[config.mk]
export PLATFORM = ihp-sg13g2
export DESIGN_NAME = char_fifo
export DESIGN_NICKNAME = d
export VERILOG_FILES = /design/src/rtl/uart_pkg.sv /design/src/rtl/char_fifo_mem.sv /design/src/rtl/char_fifo.sv
export SDC_FILE = /design/constraint.sdc
export NUM_CORES = 1
export LEC_CHECK = 0
export BUFFER_PORTS_ARGS = -buffer_cell sg13g2_buf_2
export CAP_MARGIN = 15
export CORE_MARGIN = 25
export CORE_UTILIZATION = 50
export CTS_CLUSTER_DIAMETER = 40
export DETAILED_ROUTE_END_ITERATION = 12
export PLACE_DENSITY = 0.68
export RECOVER_POWER = 100
export SLEW_MARGIN = 20
export SYNTH_ARGS = -nofsm -noshare
export SYNTH_HDL_FRONTEND = slang
export SYNTH_HIERARCHICAL = 1
export SYNTH_SLANG_ARGS = --single-unit
[constraint.sdc]
create_clock -name i_clk -period 3.2 [get_ports i_clk]
set_input_delay 0.32 -clock i_clk [delete_from_list [all_inputs] [get_ports i_clk]]
set_output_delay 0.32 -clock i_clk [all_outputs]
set_load 0.05 [all_outputs]
[src/rtl/uart_pkg.sv]
// Shared UART receive-path constants and the character type.
package uart_pkg;

  localparam int DEF_CHAR_W = 8;

  localparam logic [7:0] ASCII_LF = 8'h0A;
  localparam logic [7:0] ASCII_CR = 8'h0D;

  typedef logic [DEF_CHAR_W-1:0] char_t;

endpackage

[src/rtl/char_fifo_mem.sv]
// DEPTH x CHAR_W register array: one synchronous write port, one asynchronous read port.
module char_fifo_mem #(
  parameter int DEPTH  = 16,
  parameter int CHAR_W = 8
) (
  input  logic                     i_clk,
  input  logic                     i_we,
  input  logic [$clog2(DEPTH)-1:0] i_waddr,
  input  logic [CHAR_W-1:0]        i_wdata,
  input  logic [$clog2(DEPTH)-1:0] i_raddr,
  output logic [CHAR_W-1:0]        o_rdata
);

  logic [CHAR_W-1:0] r_mem [DEPTH];

  // Storage is deliberately not reset; emptiness is tracked by the owner's count.
  always_ff @(posedge i_clk) begin
    if (i_we) begin
      r_mem[i_waddr] <= i_wdata;
    end
  end

  assign o_rdata = r_mem[i_raddr];

endmodule

[src/rtl/char_fifo.sv]
// Receive-side character FIFO between the UART receiver and its consumer.
// Optional LF line detection is enabled by defining CHAR_FIFO_LINE_DET_EN.
module char_fifo
  import uart_pkg::*;
#(
  parameter int DEPTH  = 16,
  parameter int CHAR_W = DEF_CHAR_W
) (
  input  logic                   i_clk,
  input  logic                   i_rst,
  input  logic [CHAR_W-1:0]      i_char,
  input  logic                   i_finished,
  output logic [CHAR_W-1:0]      o_data,
  output logic                   o_valid,
  input  logic                   i_ready,
  output logic [$clog2(DEPTH):0] o_count,
  output logic                   o_full,
  output logic                   o_empty,
  output logic                   o_overflow,
  input  logic                   i_ovf_clr
`ifdef CHAR_FIFO_LINE_DET_EN
  ,
  output logic                   o_line_ready
`endif
);

  localparam int PW = $clog2(DEPTH);
  localparam int CW = PW + 1;

  logic [PW-1:0] r_wr_ptr;
  logic [PW-1:0] r_rd_ptr;
  logic [CW-1:0] r_count;
  logic          r_overflow;

  logic w_push;
  logic w_pop;
  logic w_drop;

  // Handshake: a byte transfers on any edge where o_valid && i_ready; o_data is
  // the head byte and stays stable until that transfer. i_ready while empty is ignored.
  assign w_pop  = o_valid && i_ready;
  // A pop in the same cycle frees a slot, so a push into a full FIFO is accepted then.
  assign w_push = i_finished && (!o_full || w_pop);
  assign w_drop = i_finished && !w_push;

  char_fifo_mem #(
    .DEPTH  (DEPTH),
    .CHAR_W (CHAR_W)
  ) u_mem (
    .i_clk   (i_clk),
    .i_we    (w_push),
    .i_waddr (r_wr_ptr),
    .i_wdata (i_char),
    .i_raddr (r_rd_ptr),
    .o_rdata (o_data)
  );

  always_ff @(posedge i_clk) begin
    if (i_rst) begin
      r_wr_ptr   <= '0;
      r_rd_ptr   <= '0;
      r_count    <= '0;
      r_overflow <= 1'b0;
    end else begin
      if (w_push) begin
        r_wr_ptr <= r_wr_ptr + PW'(1);
      end
      if (w_pop) begin
        r_rd_ptr <= r_rd_ptr + PW'(1);
      end
      case ({w_push, w_pop})
        2'b10:   r_count <= r_count + CW'(1);
        2'b01:   r_count <= r_count - CW'(1);
        default: r_count <= r_count;
      endcase
      // A drop and a clear in the same cycle leave the flag set.
      if (w_drop) begin
        r_overflow <= 1'b1;
      end else if (i_ovf_clr) begin
        r_overflow <= 1'b0;
      end
    end
  end

  assign o_count    = r_count;
  assign o_full     = (r_count == CW'(DEPTH));
  assign o_empty    = (r_count == '0);
  assign o_valid    = !o_empty;
  assign o_overflow = r_overflow;

`ifdef CHAR_FIFO_LINE_DET_EN
  logic [CW-1:0] r_line_cnt;
  logic          w_push_lf;
  logic          w_pop_lf;

  // Only accepted LFs are counted; a dropped LF never entered the buffer.
  assign w_push_lf = w_push && (i_char == CHAR_W'(ASCII_LF));
  assign w_pop_lf  = w_pop && (o_data == CHAR_W'(ASCII_LF));

  always_ff @(posedge i_clk) begin
    if (i_rst) begin
      r_line_cnt <= '0;
    end else begin
      case ({w_push_lf, w_pop_lf})
        2'b10:   r_line_cnt <= r_line_cnt + CW'(1);
        2'b01:   r_line_cnt <= r_line_cnt - CW'(1);
        default: r_line_cnt <= r_line_cnt;
      endcase
    end
  end

  assign o_line_ready = (r_line_cnt != '0);
`endif

endmodule

==> results.tsv, run 1 <==
stage	metric	value	unit
place	place_congestion	0.494	
power	p_per_area	348	nW/um^2
global_routing	grt_pass1_vias	4661	
timing	finClkSkew	0.00537	ns
cells_and_area	drive_above_1_share	10.6	%
global_routing	grt_overflow	0	
drt	detail-route-antenna-nets	0	
cells_and_area	fin_nets	709	
critical_path	start_kind	register	
floorplanning	well_tap_count	0	
synthesis	yosysWarnings	4	
place	portBuffers	29	
timing	hold_viol	0	
global_routing	antenna_found_initial	0	
floorplanning	fp.dieH	208	um
drt	viasPerCell	6.06	
synthesis	ys_types	36	
clock_network	hold_buffers	0	
timing	fmax	0.408	GHz
outcome	status	finished with violations	
floorplanning	io_pins	30	
synthesis	syn_avg_cell_area	25.9	um^2
clock_network	clock-root-buffer	buf_8	
hold_path	hp-class	primary input to register	
hold_path	worstHoldPathCells	2	
critical_path	max_stage_delay	0.41	ns
drt	drcViolationCount	0	
timing	finalCriticalPeriod	2.45	ns
synthesis	synth_top_area_share	55.6	%
clock_network	clk_pin_slew	0.03	ns
clock_network	numCtsBuffers	49	
global_routing	grtUsageTotal	7.06	%
global_routing	grt_max_degree	17	
global_routing	grt_pass1_wl	33700	um
cells_and_area	insertedDiodeCount	0	
critical_path	cpMostUsedCell	buf_1	
drt	drt_wl_total	21900	um
timing	tightest_slew	1.02	ns
clock_network	clockBufferDepth	3	
timing	period_share	76.6	%
clock_network	cts_tree	built	
drt	drt-initial-drc-count	277	
floorplanning	die_area	43400	um^2
floorplanning	initial_core_util	51.3	%
drt	drtPass1Iterations	4	
critical_path	worstPathRequired	2.88	ns
clock_network	clock_latency	0.37	ns
drt	vias	4292	
timing	tns	0	ns
cells_and_area	area_delta_synth_final	19.0	%
critical_path	crit_type	register to output pin	
synthesis	synth_commonest_cells	142 x dfrbpq_1, 122 x mux2_1, 32 x mux4_1	
critical_path	slowest_stage	dfrbpq_1	
critical_path	crit_chain	buf_1, buf_1, mux4_1, a22oi_1, nand2_1, buf_1	
synthesis	synth_top_flop_cell	dfrbpq_1	
synthesis	synth.cell_area	12500	um^2
synthesis	synthCells	484	
drt	wl_per_cell	30.9	um
clock_network	htree_levels	5	
clock_network	cts_setup_buffers	0	
synthesis	yosysMostFrequentCell	dfrbpq_1	
synthesis	yosys-top-cells-area	dfrbpq_1 56%, mux2_1 18%, mux4_1 9.7%	
place	dp_hpwl	15500	um
critical_path	cp-end-kind	output pin	
power	peakVddDrop	4.81	mV
clock_network	cts.sinks	142	
synthesis	yosysTopAreaCell	dfrbpq_1	
power	power.leakage	691	nW
timing	hold_slack	0.126	ns
timing	relSlewSlack	59.3	%
cells_and_area	fillers	1188	
timing	rsz0062_at_grt	false	
floorplanning	die_x	208	um
critical_path	critPathArrivalTime	2.13	ns
outcome	violations	fanout limit	
synthesis	synth-seq-cells	142	
floorplanning	core_area	24400	um^2
timing	setup_viol	0	
critical_path	worst-path-max-fanout	8	
timing	drv_fanout	1	
floorplanning	rows	41	
timing	maxSlewViolCount	0	
synthesis	ys_seq_area_share	55.6	%
clock_network	cts.repair.resized	0	
cells_and_area	utilization	61.1	%
flow_run	drv_cap	0	
critical_path	r2r_cells	6	
[stage by stage]
step,instance area [um^2],setup slack (ns),power (W),std cells
after floorplan,13500,1.68,0.00298,624
after global placement,13400,1.19,0.00306,645
after detailed placement,13400,1.13,0.00307,645
after CTS,15000,0.811,0.00521,708
after global routing,14900,0.540,0.00533,708
final,14900,0.747,0.00518,708
[flip-flops by register name (all words and copies together) (netlist names)]
name / count
u_mem/r_mem: 128
o_count: 5
r_rd_ptr: 4
r_wr_ptr: 4
o_overflow: 1
[worst paths after layout]
kind | slack [ns] | end | start
hold / removal | 0.13 | o_count[1]$_SDFFE_PP0P_ | i_rst
setup / recovery | 0.75 | o_data[0] | r_rd_ptr[0]$_SDFFE_PP0P_
hold reg to reg | 0.31 | u_mem/r_mem[9][3]$_DFFE_PP_ | u_mem/r_mem[9][3]$_DFFE_PP_
setup reg to reg | 0.80 | u_mem/r_mem[2][2]$_DFFE_PP_ | o_count[2]$_SDFFE_PP0P_
[cells by family (layout without fill, tap and decap cells)]
family	Yosys count	count (layout)	synth area share (%)
muxes	162	162	28.7
DFF	142	142	55.6
and+or+nand+nor	82	82	6.27
buffers and inverters	56	140	6.01
AOI/OAI and AO/OA	37	37	2.99
xor gates and xnor gates	3	3	0.348
other	2	142	0.116
[worst max-delay path, delay by kind of cell, from the launching register on]
kind	cells	cell delay, ns
and+or+nand+nor	1	0.13
buffers and inverters	3	0.86
muxes	1	0.18
AOI/OAI and AO/OA	1	0.19
DFF	1	0.41
[power by group]
group          internal, W  switching, W  total, W
clock              0.00149      0.000644   0.00214
sequential         0.00261     0.0000582   0.00267
combinational     0.000187      0.000193  0.000380
[cell usage in the layout (no fill, tap or decap), drive strengths merged, types with 10 or more instances in the layout]
cell type | netlist | layout
a21oi | 10 | 10
nor2 | 21 | 21
buf | 51 | 121
a22oi | 17 | 17
dfrbpq | 142 | 142
inv | 5 | 19
nand2 | 12 | 12
tiehi | 2 | 142
mux2 | 130 | 130
mux4 | 32 | 32
[final cells by class]
cell class / count / area, um^2 / share of cell area (%)
inverters: 5 / 29.0 / 0.195
repair buffers: 72 / 548 / 3.68
clock inverters: 14 / 76.2 / 0.511
flip-flops and latches: 142 / 6960 / 46.7
clock buffers: 49 / 1500 / 10.1
multi-input cells: 284 / 4760 / 31.9
tie cells: 142 / 1030 / 6.92
[per-layer routing]
metal | track usage (%) | wire length (um)
Metal3 | 11.6 | 10000
Metal4 | 0.103 | 445
Metal5 | 0 | 0
Metal2 | 17.1 | 11400
Power figures use the tool's default switching activity.
==> run 2: changes to the inputs <==
--- a/config.mk
+++ b/config.mk
@@ -5,13 +5,14 @@
 export SDC_FILE = /design/constraint.sdc
 export NUM_CORES = 1
 export LEC_CHECK = 0
+export ABC_AREA = 1
 export BUFFER_PORTS_ARGS = -buffer_cell sg13g2_buf_2
 export CAP_MARGIN = 15
 export CORE_MARGIN = 25
 export CORE_UTILIZATION = 50
 export CTS_CLUSTER_DIAMETER = 40
 export DETAILED_ROUTE_END_ITERATION = 12
-export PLACE_DENSITY = 0.68
+export PLACE_DENSITY = 0.71
 export RECOVER_POWER = 100
 export SLEW_MARGIN = 20
 export SYNTH_ARGS = -nofsm -noshare
==> constraint.sdc (replaced) <==
create_clock -name i_clk -period 2.21 [get_ports i_clk]
set_input_delay 0.221 -clock i_clk [delete_from_list [all_inputs] [get_ports i_clk]]
set_output_delay 0.221 -clock i_clk [all_outputs]
set_load 0.05 [all_outputs]
==> results.tsv, run 2 <==
stage	metric	value	unit
power	internal_power	0.00624	W
floorplanning	die_area	45100	um^2
clock_network	htree_levels	5	
global_routing	antenna_found_initial	0	
hold_path	hp-class	primary input to register	
power	p_clk_share	39.3	%
place	dp_hpwl	17500	um
hold_path	worstHoldPathCells	3	
place	place_congestion	0.493	
drt	drt-initial-drc-count	272	
global_routing	grtUsageTotal	6.97	%
drt	vias	6062	
synthesis	synth_commonest_cells	223 x nand2_1, 142 x dfrbpq_1, 127 x o21ai_1	
clock_network	hold_buffers	1	
clock_network	cts_tree	built	
power	sequentialPowerShare	49.1	%
critical_path	worstPathRequired	1.99	ns
timing	hold_slack	0.0395	ns
synthesis	ys_types	26	
clock_network	cts.sinks	142	
cells_and_area	largest_register	u_mem/r_mem	
global_routing	grt_overflow	0	
clock_network	cts_setup_buffers	0	
cells_and_area	drive_above_1_share	7.36	%
cells_and_area	insertedDiodeCount	0	
cells_and_area	mostFrequentLayoutCell	nand2_1	
drt	drcViolationCount	0	
synthesis	yosysWarnings	4	
critical_path	r2r_cells	11	
drt	wl_per_cell	20.2	um
clock_network	clk_pin_slew	0.02	ns
critical_path	worst-path-max-fanout	8	
floorplanning	io_pins	30	
synthesis	synth_compound_area_share	10.8	%
timing	fmax	0.503	GHz
cells_and_area	largest_reg_flops	128	
critical_path	crit_buf_inv	4	
clock_network	numCtsBuffers	49	
critical_path	crit_chain	buf_1, buf_1, buf_1, nand2_1, o21ai_1, nand2_1, nand3_1, nand3_1, nand2_1, buf_2	
cells_and_area	utilization	61.9	%
synthesis	synthCells	884	
synthesis	yosysMostFrequentCell	nand2_1	
critical_path	path_delay_family	buffers and inverters	
clock_network	clock-root-buffer	buf_8	
clock_network	cts.repair.resized	0	
place	dp_cells	1078	
floorplanning	core_area	25700	um^2
synthesis	synth.cell_area	13200	um^2
timing	relSlewSlack	86.5	%
timing	setup_viol	0	
power	swShare	20.6	%
cells_and_area	area_delta_synth_final	20.6	%
power	switchingPower	0.00162	W
critical_path	cp-end-kind	output pin	
timing	finalCriticalPeriod	1.99	ns
power	p_per_area	494	nW/um^2
timing	rsz0062_at_grt	false	
floorplanning	die_x	212	um
place	portBuffers	29	
timing	period_share	89.9	%
floorplanning	well_tap_count	0	
timing	drv_fanout	1	
synthesis	ys_seq_area_share	52.7	%
timing	tns	0	ns
global_routing	grt_pass1_wl	37000	um
synthesis	yosys-top-cells-area	dfrbpq_1 53%, nand2_1 12%, o21ai_1 8.7%	
cells_and_area	instances_no_fill	1142	
timing	setup_slack	0.223	ns
floorplanning	fp.dieH	212	um
outcome	status	finished with violations	
synthesis	yosysTopAreaCell	dfrbpq_1	
critical_path	max_stage_delay	0.24	ns
drt	drt_wl_total	23100	um
flow_run	drv_cap	0	
critical_path	crit_type	register to output pin	
outcome	violations	fanout limit	
timing	maxSlewViolCount	0	
synthesis	synth_comb_area_leader	simple AND/OR/NAND/NOR gates	
critical_path	critPathArrivalTime	1.77	ns
synthesis	synth_top_flop_cell	dfrbpq_1	
floorplanning	rows	42	
critical_path	cp_num_cells	10	
critical_path	start_kind	register	
global_routing	grt_max_degree	17	
clock_network	clockBufferDepth	3	
drt	drtPass1Iterations	5	
timing	finClkSkew	0.00800	ns
drt	detail-route-antenna-nets	0	
clock_network	clock_latency	0.37	ns
drt	viasPerCell	5.31	
critical_path	slowest_stage	dfrbpq_1	
timing	tightest_slew	0.338	ns
synthesis	synth_xor_xnor_area_share	0.220	%
synthesis	synthSimpleGateAreaFrac	27.9	%
cells_and_area	fin_nets	1143	
global_routing	grt_pass1_vias	6104	
synthesis	synthMuxAreaShare	0	%
place	place_ws	0.490	ns
synthesis	synth_top_area_share	52.7	%
synthesis	synth-seq-cells	142	
power	power.leakage	685	nW
timing	hold_viol	0	
floorplanning	initial_core_util	51.4	%
power	pwr-share-comb	11.7	%
synthesis	syn_avg_cell_area	14.9	um^2
power	peakVddDrop	10.6	mV
cells_and_area	layout_common_cells	236 x nand2_1, 142 x dfrbpq_1, 142 x tiehi, 127 x o21ai_1	
==> run 2: changes by cell type after synthesis, moves of 32 or more <==
cell      change
nand2_1     +211
o21ai_1     +119
nand3_1      +83
mux4_1       -32
nand2b_1     +49
inv_1        +73
mux2_1      -122
==> run 2: per-layer routing <==
layer   track usage (%)  up-vias  wire [um]
Metal5                0        -          2
Metal4                0        2        601
Metal3             11.2       92      10000
Metal2             17.4     2669      12500
Metal1                -     3299          -
==> run 2: path summary, 6_finish.rpt <==
kind / start / end / slack (ns)
worst max-delay path: r_rd_ptr[2]$_SDFFE_PP0P_ / o_data[4] / 0.22
worst min-delay path: i_char[0] / u_mem/r_mem[9][0]$_DFFE_PP_ / 0.04
worst max register to register: o_count[0]$_SDFFE_PP0P_ / u_mem/r_mem[5][0]$_DFFE_PP_ / 0.53
worst min register to register: u_mem/r_mem[2][5]$_DFFE_PP_ / u_mem/r_mem[2][5]$_DFFE_PP_ / 0.28
==> run 2: kinds of logic (layout without fill, tap and decap cells) <==
logic type	after synthesis	after routing
AND/OR/NAND/NOR	448	448
AO/OA/AOI/OAI	156	156
flip-flops	142	142
buffers and inverters	134	252
other	2	142
XOR/XNOR	2	2
==> run 2: final cells by class <==
class / instances / area [um^2]
inverters: 82 / 466
flip-flops and latches: 142 / 6960
clock inverters: 14 / 76.2
clock buffers: 49 / 1500
multi-input cells: 606 / 5060
tie cells: 142 / 1030
repair buffers: 107 / 816
fillers: 1410 / 9770
==> run 2: metrics by stage <==
| step | power (W) | cell area (um^2) |
|---|---|---|
| floorplan | 0.00458 | 14200 |
| global placement | 0.00480 | 14400 |
| detailed placement | 0.00482 | 14400 |
| CTS | 0.00791 | 16000 |
| global route | 0.00815 | 15900 |
| finish | 0.00786 | 15900 |
==> run 2: tightest hold or removal path: stages <==
cell and delay (ns):
buf_2 0.07, nand2_1 0.04, o21ai_1 0.04
==> run 2: power groups by stage <==
| stage | Clock (W) | Sequential, W | Combinational [W] |
|---|---|---|---|
| 6_report | 0.00308 | 0.00386 | 0.000917 |
| 5_1_grt | 0.00325 | 0.00388 | 0.00102 |
| 4_1_cts | 0.00311 | 0.00386 | 0.000941 |
| 3_5_place_dp | 0 | 0.00389 | 0.000930 |
| 3_3_place_gp | 0 | 0.00388 | 0.000921 |
| 2_1_floorplan | 0 | 0.00389 | 0.000689 |
==> run 3: changes to the inputs <==
--- a/config.mk
+++ b/config.mk
@@ -9,10 +9,11 @@
 export BUFFER_PORTS_ARGS = -buffer_cell sg13g2_buf_2
 export CAP_MARGIN = 15
 export CORE_MARGIN = 25
-export CORE_UTILIZATION = 50
+export CORE_UTILIZATION = 30
 export CTS_CLUSTER_DIAMETER = 40
+export CTS_CLUSTER_SIZE = 4
 export DETAILED_ROUTE_END_ITERATION = 12
-export PLACE_DENSITY = 0.71
+export PLACE_DENSITY = 0.46
 export RECOVER_POWER = 100
 export SLEW_MARGIN = 20
 export SYNTH_ARGS = -nofsm -noshare
==> results.tsv, run 3 (synthesized netlist as in run 2, its figures left out) <==
stage	metric	value	unit
critical_path	max_stage_delay	0.26	ns
clock_network	clock-root-buffer	buf_8	
critical_path	start_kind	register	
timing	hold_viol	0	
floorplanning	die_x	260	um
cells_and_area	fin_nets	1142	
critical_path	path_delay_family	buffers and inverters	
timing	period_share	89.7	%
timing	relSlewSlack	85.8	%
drt	drtPass1Iterations	4	
hold_path	holdPathEnd	u_mem/r_mem[5][2]$_DFFE_PP_	
critical_path	crit_type	register to output pin	
global_routing	top_usage_layer	Metal2	
critical_path	r2r_cells	11	
global_routing	use_metal2	12.1	%
drt	drcViolationCount	0	
critical_path	reg2reg_to	u_mem/r_mem[5][4]$_DFFE_PP_	
clock_network	htree_levels	5	
clock_network	cts.sinks	142	
critical_path	slowest_stage	dfrbpq_1	
timing	tightest_slew	0.356	ns
floorplanning	rows	55	
power	power.leakage	1770	nW
cells_and_area	insertedDiodeCount	0	
global_routing	grt_pass1_vias	6285	
floorplanning	well_tap_count	0	
critical_path	critPathArrivalTime	1.76	ns
global_routing	grt_pass1_wl	40500	um
cells_and_area	instances_no_fill	1141	
critical_path	ff2ff_setup_slack	0.49	ns
cells_and_area	area_delta_synth_final	20.6	%
clock_network	clock_latency	0.37	ns
drt	vias	5995	
critical_path	cp-end-kind	output pin	
timing	hold_slack	0.0306	ns
power	finalPower	0.00790	W
drt	drt-initial-drc-count	251	
hold_path	hold_path.startpoint	i_char[2]	
global_routing	antenna_found_initial	0	
drt	viasPerCell	5.25	
drt	wl_per_cell	22.3	um
timing	maxSlewViolCount	0	
outcome	status	finished with violations	
timing	drv_fanout	1	
outcome	violations	fanout limit	
power	peakVddDrop	24.2	mV
critical_path	crit_buf_inv	4	
timing	fmax	0.505	GHz
timing	finClkSkew	0.00455	ns
global_routing	grt_max_degree	17	
timing	finalCriticalPeriod	1.98	ns
timing	rsz0062_at_grt	false	
place	dp_hpwl	19500	um
clock_network	cts_setup_buffers	0	
floorplanning	initial_core_util	30.4	%
cells_and_area	layout_common_cells	235 x nand2_1, 142 x dfrbpq_1, 142 x tiehi, 127 x o21ai_1	
clock_network	clk_pin_slew	0.03	ns
floorplanning	fp.dieH	260	um
drt	detail-route-antenna-nets	0	
cells_and_area	utilization	36.6	%
global_routing	grtUsageTotal	5.15	%
critical_path	worst-path-max-fanout	8	
flow_run	drv_cap	0	
global_routing	grt_overflow	0	
cells_and_area	drive_above_1_share	7.71	%
hold_path	hp-class	primary input to register	
place	dp_cells	1077	
timing	setup_viol	0	
power	p_per_area	497	nW/um^2
global_routing	use_metal4	0	%
place	portBuffers	29	
critical_path	worstPathRequired	1.99	ns
critical_path	critPathLaunch	r_rd_ptr[0]$_SDFFE_PP0P_	
hold_path	worstHoldPathCells	3	
drt	drt_wl_total	25500	um
critical_path	crit_chain	buf_1, buf_1, buf_1, nand2_1, nand3_1, nand3_1, nand3_1, nand2_1, buf_2	
cells_and_area	largest_reg_flops	128	
clock_network	cts_tree	built	
cells_and_area	mostFrequentLayoutCell	nand2_1	
floorplanning	die_area	67500	um^2
floorplanning	core_area	43400	um^2
timing	tns	0	ns
floorplanning	io_pins	30	
clock_network	numCtsBuffers	49	
place	place_congestion	0.452	
critical_path	reg2reg_from	o_count[0]$_SDFFE_PP0P_	
cells_and_area	largest_register	u_mem/r_mem	
global_routing	grt_use_metal3	8.80	%
clock_network	clockBufferDepth	3	
==> run 3: cell count changes in the layout (fill, tap and decap cells not counted) <==
cell     delta
nand2_1     -1
nand2_2     +1
buf_2       +3
buf_1       -4
==> run 3: worst reg2reg max path, stage by stage (launching register included) <==
cell and delay [ns]:
dfrbpq_1 0.23, nor2_1 0.08, nand2_1 0.06, nor2_1 0.05, nand2_1 0.04, nand2_1 0.08
inv_1 0.13, nand3_1 0.21, nor2_1 0.35, buf_1 0.25, nand2_1 0.08, o21ai_1 0.04
==> run 3: final cells by class <==
type,count,area [um^2]
clock inverters,14,76.2
fillers,2882,27500
flip-flops and latches,142,6960
clock buffers,49,1500
tie cells,142,1030
repair buffers,106,815
inverters,82,466
multi-input cells,606,5060
==> run 3: layer usage <==
layer   routed length [um]  up-vias
Metal1                   -     3301
Metal2               13500     2668
Metal3               11700       26
Metal4                 231        0
Metal5                   0        -
==> run 3: worst max-delay path by stage <==
stage | slack (ns) | to | cells past startpoint
global route | 0.02 | o_data[6] | 10
CTS | 0.15 | o_data[4] | 10
detailed placement | 0.43 | u_mem/r_mem[9][4]$_DFFE_PP_ | 11
global placement | 0.45 | u_mem/r_mem[9][4]$_DFFE_PP_ | 11
finish | 0.23 | o_data[6] | 9
floorplan | 0.39 | o_count[0]$_SDFFE_PP0P_ | 9
==> run 3: power breakdown <==
part / switching, W / total (W) / internal [W]
sequential: 0.0000881 / 0.00386 / 0.00377
clock: 0.000947 / 0.00311 / 0.00216
combinational: 0.000624 / 0.000930 / 0.000306
total: 0.00166 / 0.00790 / 0.00624
==> run 3: repair_timing <==
item	CTS	global route
setup endpoints to repair	0	3
hold buffers	1	0
gates resized for setup	0	1
hold endpoints to repair	1	0
==> run 3: stage by stage <==
step,setup WS [ns],instance area (um^2)
finish,0.229,15900
CTS,0.155,16000
global route,0.0216,15900
global placement,0.452,14400
floorplan,0.392,14200
detailed placement,0.426,14400
